**config.mk**
```make
export PLATFORM = asap7
export DESIGN_NAME = apb_cmd_master
export DESIGN_NICKNAME = d
export VERILOG_FILES = /design/src/rtl/apb_cmd_master.sv
export SDC_FILE = /design/constraint.sdc
export NUM_CORES = 1
export LEC_CHECK = 0
export BUFFER_PORTS_ARGS = -buffer_cell BUFx2_ASAP7_75t_R
export CAP_MARGIN = 40
export CORE_MARGIN = 1
export CORE_UTILIZATION = 45
export CORNER = BC
export CTS_BUF_LIST = BUFx8_ASAP7_75t_R
export CTS_CLUSTER_DIAMETER = 50
export DETAILED_ROUTE_END_ITERATION = 10
export PLACE_DENSITY = 0.75
export REMOVE_ABC_BUFFERS = 1
export SYNTH_ARGS = -nofsm -noshare
export SYNTH_HDL_FRONTEND = slang
export SYNTH_SLANG_ARGS = --single-unit
```
**constraint.sdc**
```tcl
# times in ps, capacitances in fF
create_clock -name pclk -period 270 [get_ports pclk]
set_input_delay 54 -clock pclk [delete_from_list [all_inputs] [get_ports pclk]]
set_output_delay 54 -clock pclk [all_outputs]
set_load 5 [all_outputs]
```
**src/rtl/apb_cmd_master.sv**
```systemverilog
// APB master: valid/ready command stream in, one APB transfer and one response per command out.
// Address-decoded one-hot PSEL across NUM_SLAVES slaves, with an optional wait-state timeout.
module apb_cmd_master #(
  parameter int ADDR_WIDTH     = 8,
  parameter int DATA_WIDTH     = 8,
  parameter int NUM_SLAVES     = 4,
  parameter int TIMEOUT_CYCLES = 16
) (
  input  logic                             pclk,
  input  logic                             rst,
  input  logic                             cmd_valid,
  output logic                             cmd_ready,
  input  logic                             cmd_write,
  input  logic [ADDR_WIDTH-1:0]            cmd_addr,
  input  logic [DATA_WIDTH-1:0]            cmd_wdata,
  input  logic [DATA_WIDTH/8-1:0]          cmd_strb,
  output logic                             rsp_valid,
  output logic [DATA_WIDTH-1:0]            rsp_rdata,
  output logic                             rsp_err,
  output logic                             rsp_timeout,
  output logic [NUM_SLAVES-1:0]            psel,
  output logic                             penable,
  output logic                             pwrite,
  output logic [ADDR_WIDTH-1:0]            paddr,
  output logic [DATA_WIDTH-1:0]            pwdata,
  output logic [DATA_WIDTH/8-1:0]          pstrb,
  input  logic [NUM_SLAVES*DATA_WIDTH-1:0] prdata,
  input  logic [NUM_SLAVES-1:0]            pready,
  input  logic [NUM_SLAVES-1:0]            pslverr
);

  localparam int SEL_BITS = $clog2(NUM_SLAVES);
  // Keep the counter at least one bit wide so TIMEOUT_CYCLES = 0 still elaborates.
  localparam int CW       = (TIMEOUT_CYCLES > 0) ? $clog2(TIMEOUT_CYCLES + 1) : 1;
  localparam int TL       = (TIMEOUT_CYCLES > 0) ? TIMEOUT_CYCLES - 1 : 0;
  localparam logic [CW-1:0] T_LAST = CW'(TL);

  typedef enum logic [1:0] {IDLE, SETUP, ACCESS} state_t;

  state_t                state;
  logic [SEL_BITS-1:0]   sel_idx;
  logic [CW-1:0]         wait_cnt;
  logic                  sel_ready;
  logic                  sel_err;
  logic [DATA_WIDTH-1:0] sel_rdata;

  assign cmd_ready = (state == IDLE) && !rst;

  always_comb begin
    sel_ready = pready[sel_idx];
    sel_err   = pslverr[sel_idx];
    sel_rdata = prdata[sel_idx*DATA_WIDTH +: DATA_WIDTH];
  end

  always_ff @(posedge pclk) begin
    if (rst) begin
      state       <= IDLE;
      sel_idx     <= '0;
      wait_cnt    <= '0;
      psel        <= '0;
      penable     <= 1'b0;
      pwrite      <= 1'b0;
      paddr       <= '0;
      pwdata      <= '0;
      pstrb       <= '0;
      rsp_valid   <= 1'b0;
      rsp_rdata   <= '0;
      rsp_err     <= 1'b0;
      rsp_timeout <= 1'b0;
    end else begin
      rsp_valid <= 1'b0;
      case (state)
        IDLE: begin
          if (cmd_valid) begin
            paddr   <= cmd_addr;
            pwrite  <= cmd_write;
            pwdata  <= cmd_wdata;
            pstrb   <= cmd_write ? cmd_strb : '0;
            sel_idx <= cmd_addr[ADDR_WIDTH-1 -: SEL_BITS];
            psel    <= '0;
            psel[cmd_addr[ADDR_WIDTH-1 -: SEL_BITS]] <= 1'b1;
            penable <= 1'b0;
            state   <= SETUP;
          end
        end
        SETUP: begin
          penable  <= 1'b1;
          wait_cnt <= '0;
          state    <= ACCESS;
        end
        ACCESS: begin
          if (sel_ready) begin
            psel        <= '0;
            penable     <= 1'b0;
            state       <= IDLE;
            rsp_valid   <= 1'b1;
            rsp_err     <= sel_err;
            rsp_timeout <= 1'b0;
            rsp_rdata   <= pwrite ? '0 : sel_rdata;
          end else if ((TIMEOUT_CYCLES != 0) && (wait_cnt == T_LAST)) begin
            psel        <= '0;
            penable     <= 1'b0;
            state       <= IDLE;
            rsp_valid   <= 1'b1;
            rsp_err     <= 1'b1;
            rsp_timeout <= 1'b1;
            rsp_rdata   <= '0;
          end else if (wait_cnt != '1) begin
            wait_cnt <= wait_cnt + CW'(1);
          end
        end
        default: state <= IDLE;
      endcase
    end
  end

endmodule

```
==> results of run 1 <==
path summary, 6_finish.rpt:
check                             startpoint           end  slack [ps]
worst min-delay path            cmd_wdata[0]     pwdata[0]          32
worst min register to register   wait_cnt[4]   wait_cnt[4]          38
worst max-delay path                paddr[6]      paddr[6]          27
worst max register to register      paddr[6]  rsp_rdata[7]          73
metal layers:
| metal | global-route usage | part of all wire |
|---|---|---|
| M7 | 0 | 0 |
| M6 | 0 | 0 |
| M5 | 0.02527 | 0.037 |
| M4 | 0.06290 | 0.17 |
| M3 | 0.1389 | 0.41 |
| M2 | 0.1603 | 0.37 |
worst max-delay path, stage by stage, from the launching register on:
cell and delay, ps:
DFFHQNx1 71, INVx1 45, BUFx2 33
cell usage after synthesis (all sizes together):
cell    instances  area [µm²]
OA21            5      0.5103
OA211          26       3.033
AND3            6      0.5249
INV            60       2.668
DFFHQN         41       11.96
OA22            3      0.4374
OAI21           2      0.2333
AO32           13       1.516
OR2            23       2.012
NAND2          16       1.400
AND2           19       1.662
AND4            2      0.2187
BUF            13       1.021
NAND3           1      0.1604
OR5             1      0.1166
OR3             2      0.1750
AO21           15       1.312
NOR3            1      0.1604
AOI21           1      0.1166
AOI211          3      0.5249
OR4             1      0.1021
NOR2            7      0.6124
AOI221          1      0.2041
final cells by class:
cell class                      instances  area (µm²)
Tap cell                               60       1.750
Timing Repair Buffer                  100       7.363
Multi-Input combinational cell        148       15.03
Fill cell                             390       26.71
Clock inverter                          2      0.1312
Inverter                               60       2.668
Clock buffer                            5      0.8748
Sequential cell                        41       11.96
per-stage QoR:
step | worst slack (ps) | cells
floorplan | 29.76 | 249
global placement | 69.64 | 409
detailed placement | 67.89 | 409
CTS | 27.33 | 416
global route | 20.95 | 416
finish | 27.24 | 416
cell families after synthesis:
logic type | count (synthesis) | synth area share
buffers and inverters | 73 | 0.1202
AO/OA/AOI/OAI | 69 | 0.2571
AND/OR/NAND/NOR | 79 | 0.2329
flip-flops | 41 | 0.3897
sequential cells by signal (all words and copies together) (netlist names):
signal       count
rsp_timeout      1
wait_cnt         5
pstrb            1
rsp_err          1
psel             4
paddr            8
rsp_rdata        8
pwrite           1
rsp_valid        1
penable          1
pwdata           8
state            2
power groups by stage:
stage	clock (mW)	sequential (mW)	combinational (mW)
6_report	0.166	0.259	0.156
3_3_place_gp	0	0.266	0.155
4_1_cts	0.168	0.259	0.157
3_5_place_dp	0	0.266	0.156
5_1_grt	0.173	0.260	0.163
2_1_floorplan	0	0.268	0.106
==> reports/metrics.yaml, run 1 <==
timing:
  finalSetupViolations: 0
  min_period_ps: 242.8
  rsz0062_at_grt: "no"
  finalCritPeriodShare: 0.8991
  max_freq_mhz: 4119
  worst_slew_margin_rel: 0.7407
  slew_violations: 0
  clock_skew_ps: 1.996
  holdWs_ps: 31.94
  worst_slew_pin_slew_ps: 82.98
  tns_ps: 0
  finalHoldViolations: 0
place:
  gp_congestion: 0.5338
  dpl_cell_area_um2: 38.77
  dp_hpwl_um: 511.1
  portBuffers: 95
layout:
  final_common_cell: "BUFx2"
  diodes: 0
  fin_nets: 417
  final_util: 0.5982
  drive_gt1_frac: 0.5197
  final_cell_mix: "BUFx2 (95), INVx1 (59), DFFHQNx1 (41)"
  finalInstanceArea_um2: 39.77
  syn_to_final_growth_pct: 29.66
logic_synthesis:
  synth_cell_types: 26
  synth_area_per_cell_um2: 0.1171
  synth_area_um2: 30.68
  seq_area_frac_synth: 0.3897
  ys_warn_count: 1
  synthCells: 262
  synth-seq-cells: 41
worst_setup_path:
  r2r_cells: 5
  endpoint_kind: "primary output"
  critPathMaxFanout: 15
  cp.required_ps: 216
  worstSetupPathType: "flip-flop to primary output"
  cp-start-kind: "flip-flop"
  arrival_ps: 189
clock_network:
  cts_setup_buffers: 0
  postCtsResizedCells: 0
  numClockSinks: 41
  root_buffer: "BUFx8"
  clk_pin_slew_worst_paths_ps: 13
  ctsHoldBuffers: 0
  cts_tree: "done"
  numCtsBuffers: 5
  clock_latency_ps: 37
  ctsLongestPathBuffers: 2
  htreeDepth: 2
floorplan:
  core_area_um2: 66.48
  initial_core_util: 0.4614
  ios: 96
  num_rows: 30
  die_area_um2: 105.2
  die_x_um: 10.26
  die_h_um: 10.26
detailed_routing:
  wl_m4_um: 112
  drt_iter0_markers: 45
  ant_nets: 0
  post-route-drc-count: 0
  vias: 2412
  wl_per_cell_um: 1.548
  drt_pass1_iterations: 3
  wirelength_um: 644
  route.m3.wl_um: 267
  viasPerCell: 5.798
  wl_m2_um: 240
global_route:
  grt_pass1_wl_um: 1048
  overflow: 0
  grt_use_total: 0.07830
  grt_start_max_net_pins: 25
  grt_pass1_vias: 2359
power_and_ir_drop:
  p_per_area_mw_per_mm2: 14600
  switching_power_mw: 0.1671
  p_sw_frac: 0.2879
  pwr-share-clk: 0.286
  pwr-share-comb: 0.268
  irDropWorstVdd_uv: 3180
  share_seq_of_total_power: 0.446
  power_mw: 0.5805
  power.internal_mw: 0.4133
  p_leak_nw: 24.72
min_path:
  holdCritPathClass: "input port to flip-flop"
  min_delay_path_depth: 2
outcome:
  outcome: "finished, final reports clean"
run:
  drv_cap: 0
Note: power is estimated with default switching activity, not from simulation.
==> run 2, diff against run 1 <==
--- a/config.mk
+++ b/config.mk
@@ -10,7 +10,6 @@
 export CORE_MARGIN = 1
 export CORE_UTILIZATION = 45
 export CORNER = BC
-export CTS_BUF_LIST = BUFx8_ASAP7_75t_R
 export CTS_CLUSTER_DIAMETER = 50
 export DETAILED_ROUTE_END_ITERATION = 10
 export PLACE_DENSITY = 0.75
==> reports/metrics.yaml, run 2 (synthesis gave the netlist of run 1 again) <==
worst_setup_path:
  critPathMaxFanout: 15  # unchanged
  crit_start: "paddr[6]"
  reg2reg_slack_ps: 70  # -3 ps
  rr_endpoint: "rsp_rdata[4]"
  worstSetupPathType: "flip-flop to primary output"
  cp-start-kind: "flip-flop"
  r2r_start: "paddr[6]"
  crit_end: "paddr[6]"
  arrival_ps: 194  # +5 ps
  r2r_cells: 5  # unchanged
  cp.required_ps: 216  # about the same
  endpoint_kind: "primary output"
timing:
  rsz0062_at_grt: "no"
  finalHoldViolations: 0  # unchanged
  tns_ps: 0  # unchanged
  finalCritPeriodShare: 0.9185  # +0.01937
  min_period_ps: 248.0  # +5.230 ps
  slew_violations: 0  # unchanged
  finalSetupViolations: 0  # unchanged
  worst_slew_margin_rel: 0.7408  # about the same
  max_freq_mhz: 4032  # -2.1%
  worst_slew_pin_slew_ps: 82.95  # -0.03081 ps
  clock_skew_ps: 3.761  # +1.765 ps
place:
  gp_congestion: 0.5338  # unchanged
  dp_hpwl_um: 511.1  # unchanged
  portBuffers: 95  # unchanged
global_route:
  grt_use_total: 0.07731  # -0.0009849
  gr-usage-m3: 0.1395  # +0.0006131
  grt_pass1_vias: 2356  # -0.13%
  grt_use_m2: 0.1589  # -0.001454
  grt.m4_usage: 0.06170  # -0.001194
  grt_pass1_wl_um: 1045  # -0.29%
  grt_start_max_net_pins: 25  # unchanged
  gr-max-usage-layer: "M2"
  overflow: 0  # unchanged
detailed_routing:
  post-route-drc-count: 0  # unchanged
  ant_nets: 0  # unchanged
  viasPerCell: 5.868  # +1.2%
  wl_per_cell_um: 1.548  # unchanged
  drt_iter0_markers: 56  # +24%
  vias: 2441  # +1.2%
  wirelength_um: 644  # unchanged
  drt_pass1_iterations: 4  # +1
clock_network:
  root_buffer: "BUFx2"
  numClockSinks: 41  # unchanged
  htreeDepth: 2  # unchanged
  cts_tree: "done"
  numCtsBuffers: 5  # unchanged
  clk_pin_slew_worst_paths_ps: 28  # +16 ps
  cts_setup_buffers: 0  # unchanged
  ctsLongestPathBuffers: 2  # unchanged
  clock_latency_ps: 40  # +3 ps
  postCtsResizedCells: 0  # unchanged
  ctsHoldBuffers: 0  # unchanged
floorplan:
  core_area_um2: 66.48  # unchanged
  initial_core_util: 0.4614  # unchanged
  die_h_um: 10.26  # unchanged
  die_x_um: 10.26  # unchanged
  num_rows: 30  # unchanged
  die_area_um2: 105.2  # unchanged
  ios: 96  # unchanged
power_and_ir_drop:
  p_leak_nw: 24.37  # -1.4%
  irDropWorstVdd_uv: 3221  # +1.3%
  p_per_area_mw_per_mm2: 13700  # -6.1%
  power_mw: 0.5403  # -6.9%
layout:
  reg_top3: "paddr x8, pwdata x8, rsp_rdata x8"
  fin_nets: 417  # unchanged
  diodes: 0  # unchanged
  syn_to_final_growth_pct: 28.57
  final_util: 0.5932  # -0.005044
  final_cell_mix: "BUFx2 (100), INVx1 (59), DFFHQNx1 (41)"
  drive_gt1_frac: 0.5197  # unchanged
  final_common_cell: "BUFx2"
min_path:
  worstHoldStart: "cmd_wdata[0]"
  holdCritPathClass: "input port to flip-flop"
outcome:
  outcome: "finished, final reports clean"
run:
  drv_cap: 0  # unchanged
run 2: metal layers:
metal / wire length [µm] / part of all wire
M4: 112 / 0.17
M2: 240 / 0.37
M5: 23 / 0.036
M3: 268 / 0.42
M7: 0 / 0
M6: 0 / 0
run 2: how the worst min path moves through the flow:
stage	slack (ps)	to	cells past startpoint
after CTS	26	pwdata[1]	2
after floorplan	36	wait_cnt[4]	1
after detailed placement	37	wait_cnt[4]	1
final	27	pwdata[0]	2
after global placement	37	wait_cnt[4]	1
after global routing	25	pwdata[1]	2
run 2: cell type report:
type / count / area, µm²
Clock buffer: 6 / 0.5978
Clock inverter: 1 / 0.07290
Fill cell: 390 / 27.05
Inverter: 60 / 2.668
Multi-Input combinational cell: 148 / 15.03
Sequential cell: 41 / 11.96
Tap cell: 60 / 1.750
Timing Repair Buffer: 100 / 7.363
run 2: critical path, cell delays in order (launching register included):
cell      delay (ps)
DFFHQNx1          75
INVx1             45
BUFx2             33
run 2: power by group:
group          internal [mW]  total, mW  switching, mW  leakage, nW
logic                 0.0776      0.156         0.0782         17.2
registers              0.247      0.257         0.0101         6.68
clock network         0.0523      0.128         0.0754        0.495
run 2: stage by stage:
| stage | setup slack, ps | area, µm² | hold WS, ps | cells |
|---|---|---|---|---|
| finish | 22.01 | 39.44 | 26.58 | 416 |
| global route | 13.96 | 39.44 | 24.62 | 416 |
| CTS | 20.99 | 39.44 | 26.04 | 416 |
| detailed placement | 67.89 | 38.77 | 37.00 | 409 |
| global placement | 69.64 | 38.77 | 37.20 | 409 |
| floorplan | 29.76 | 29.66 | 35.92 | 249 |
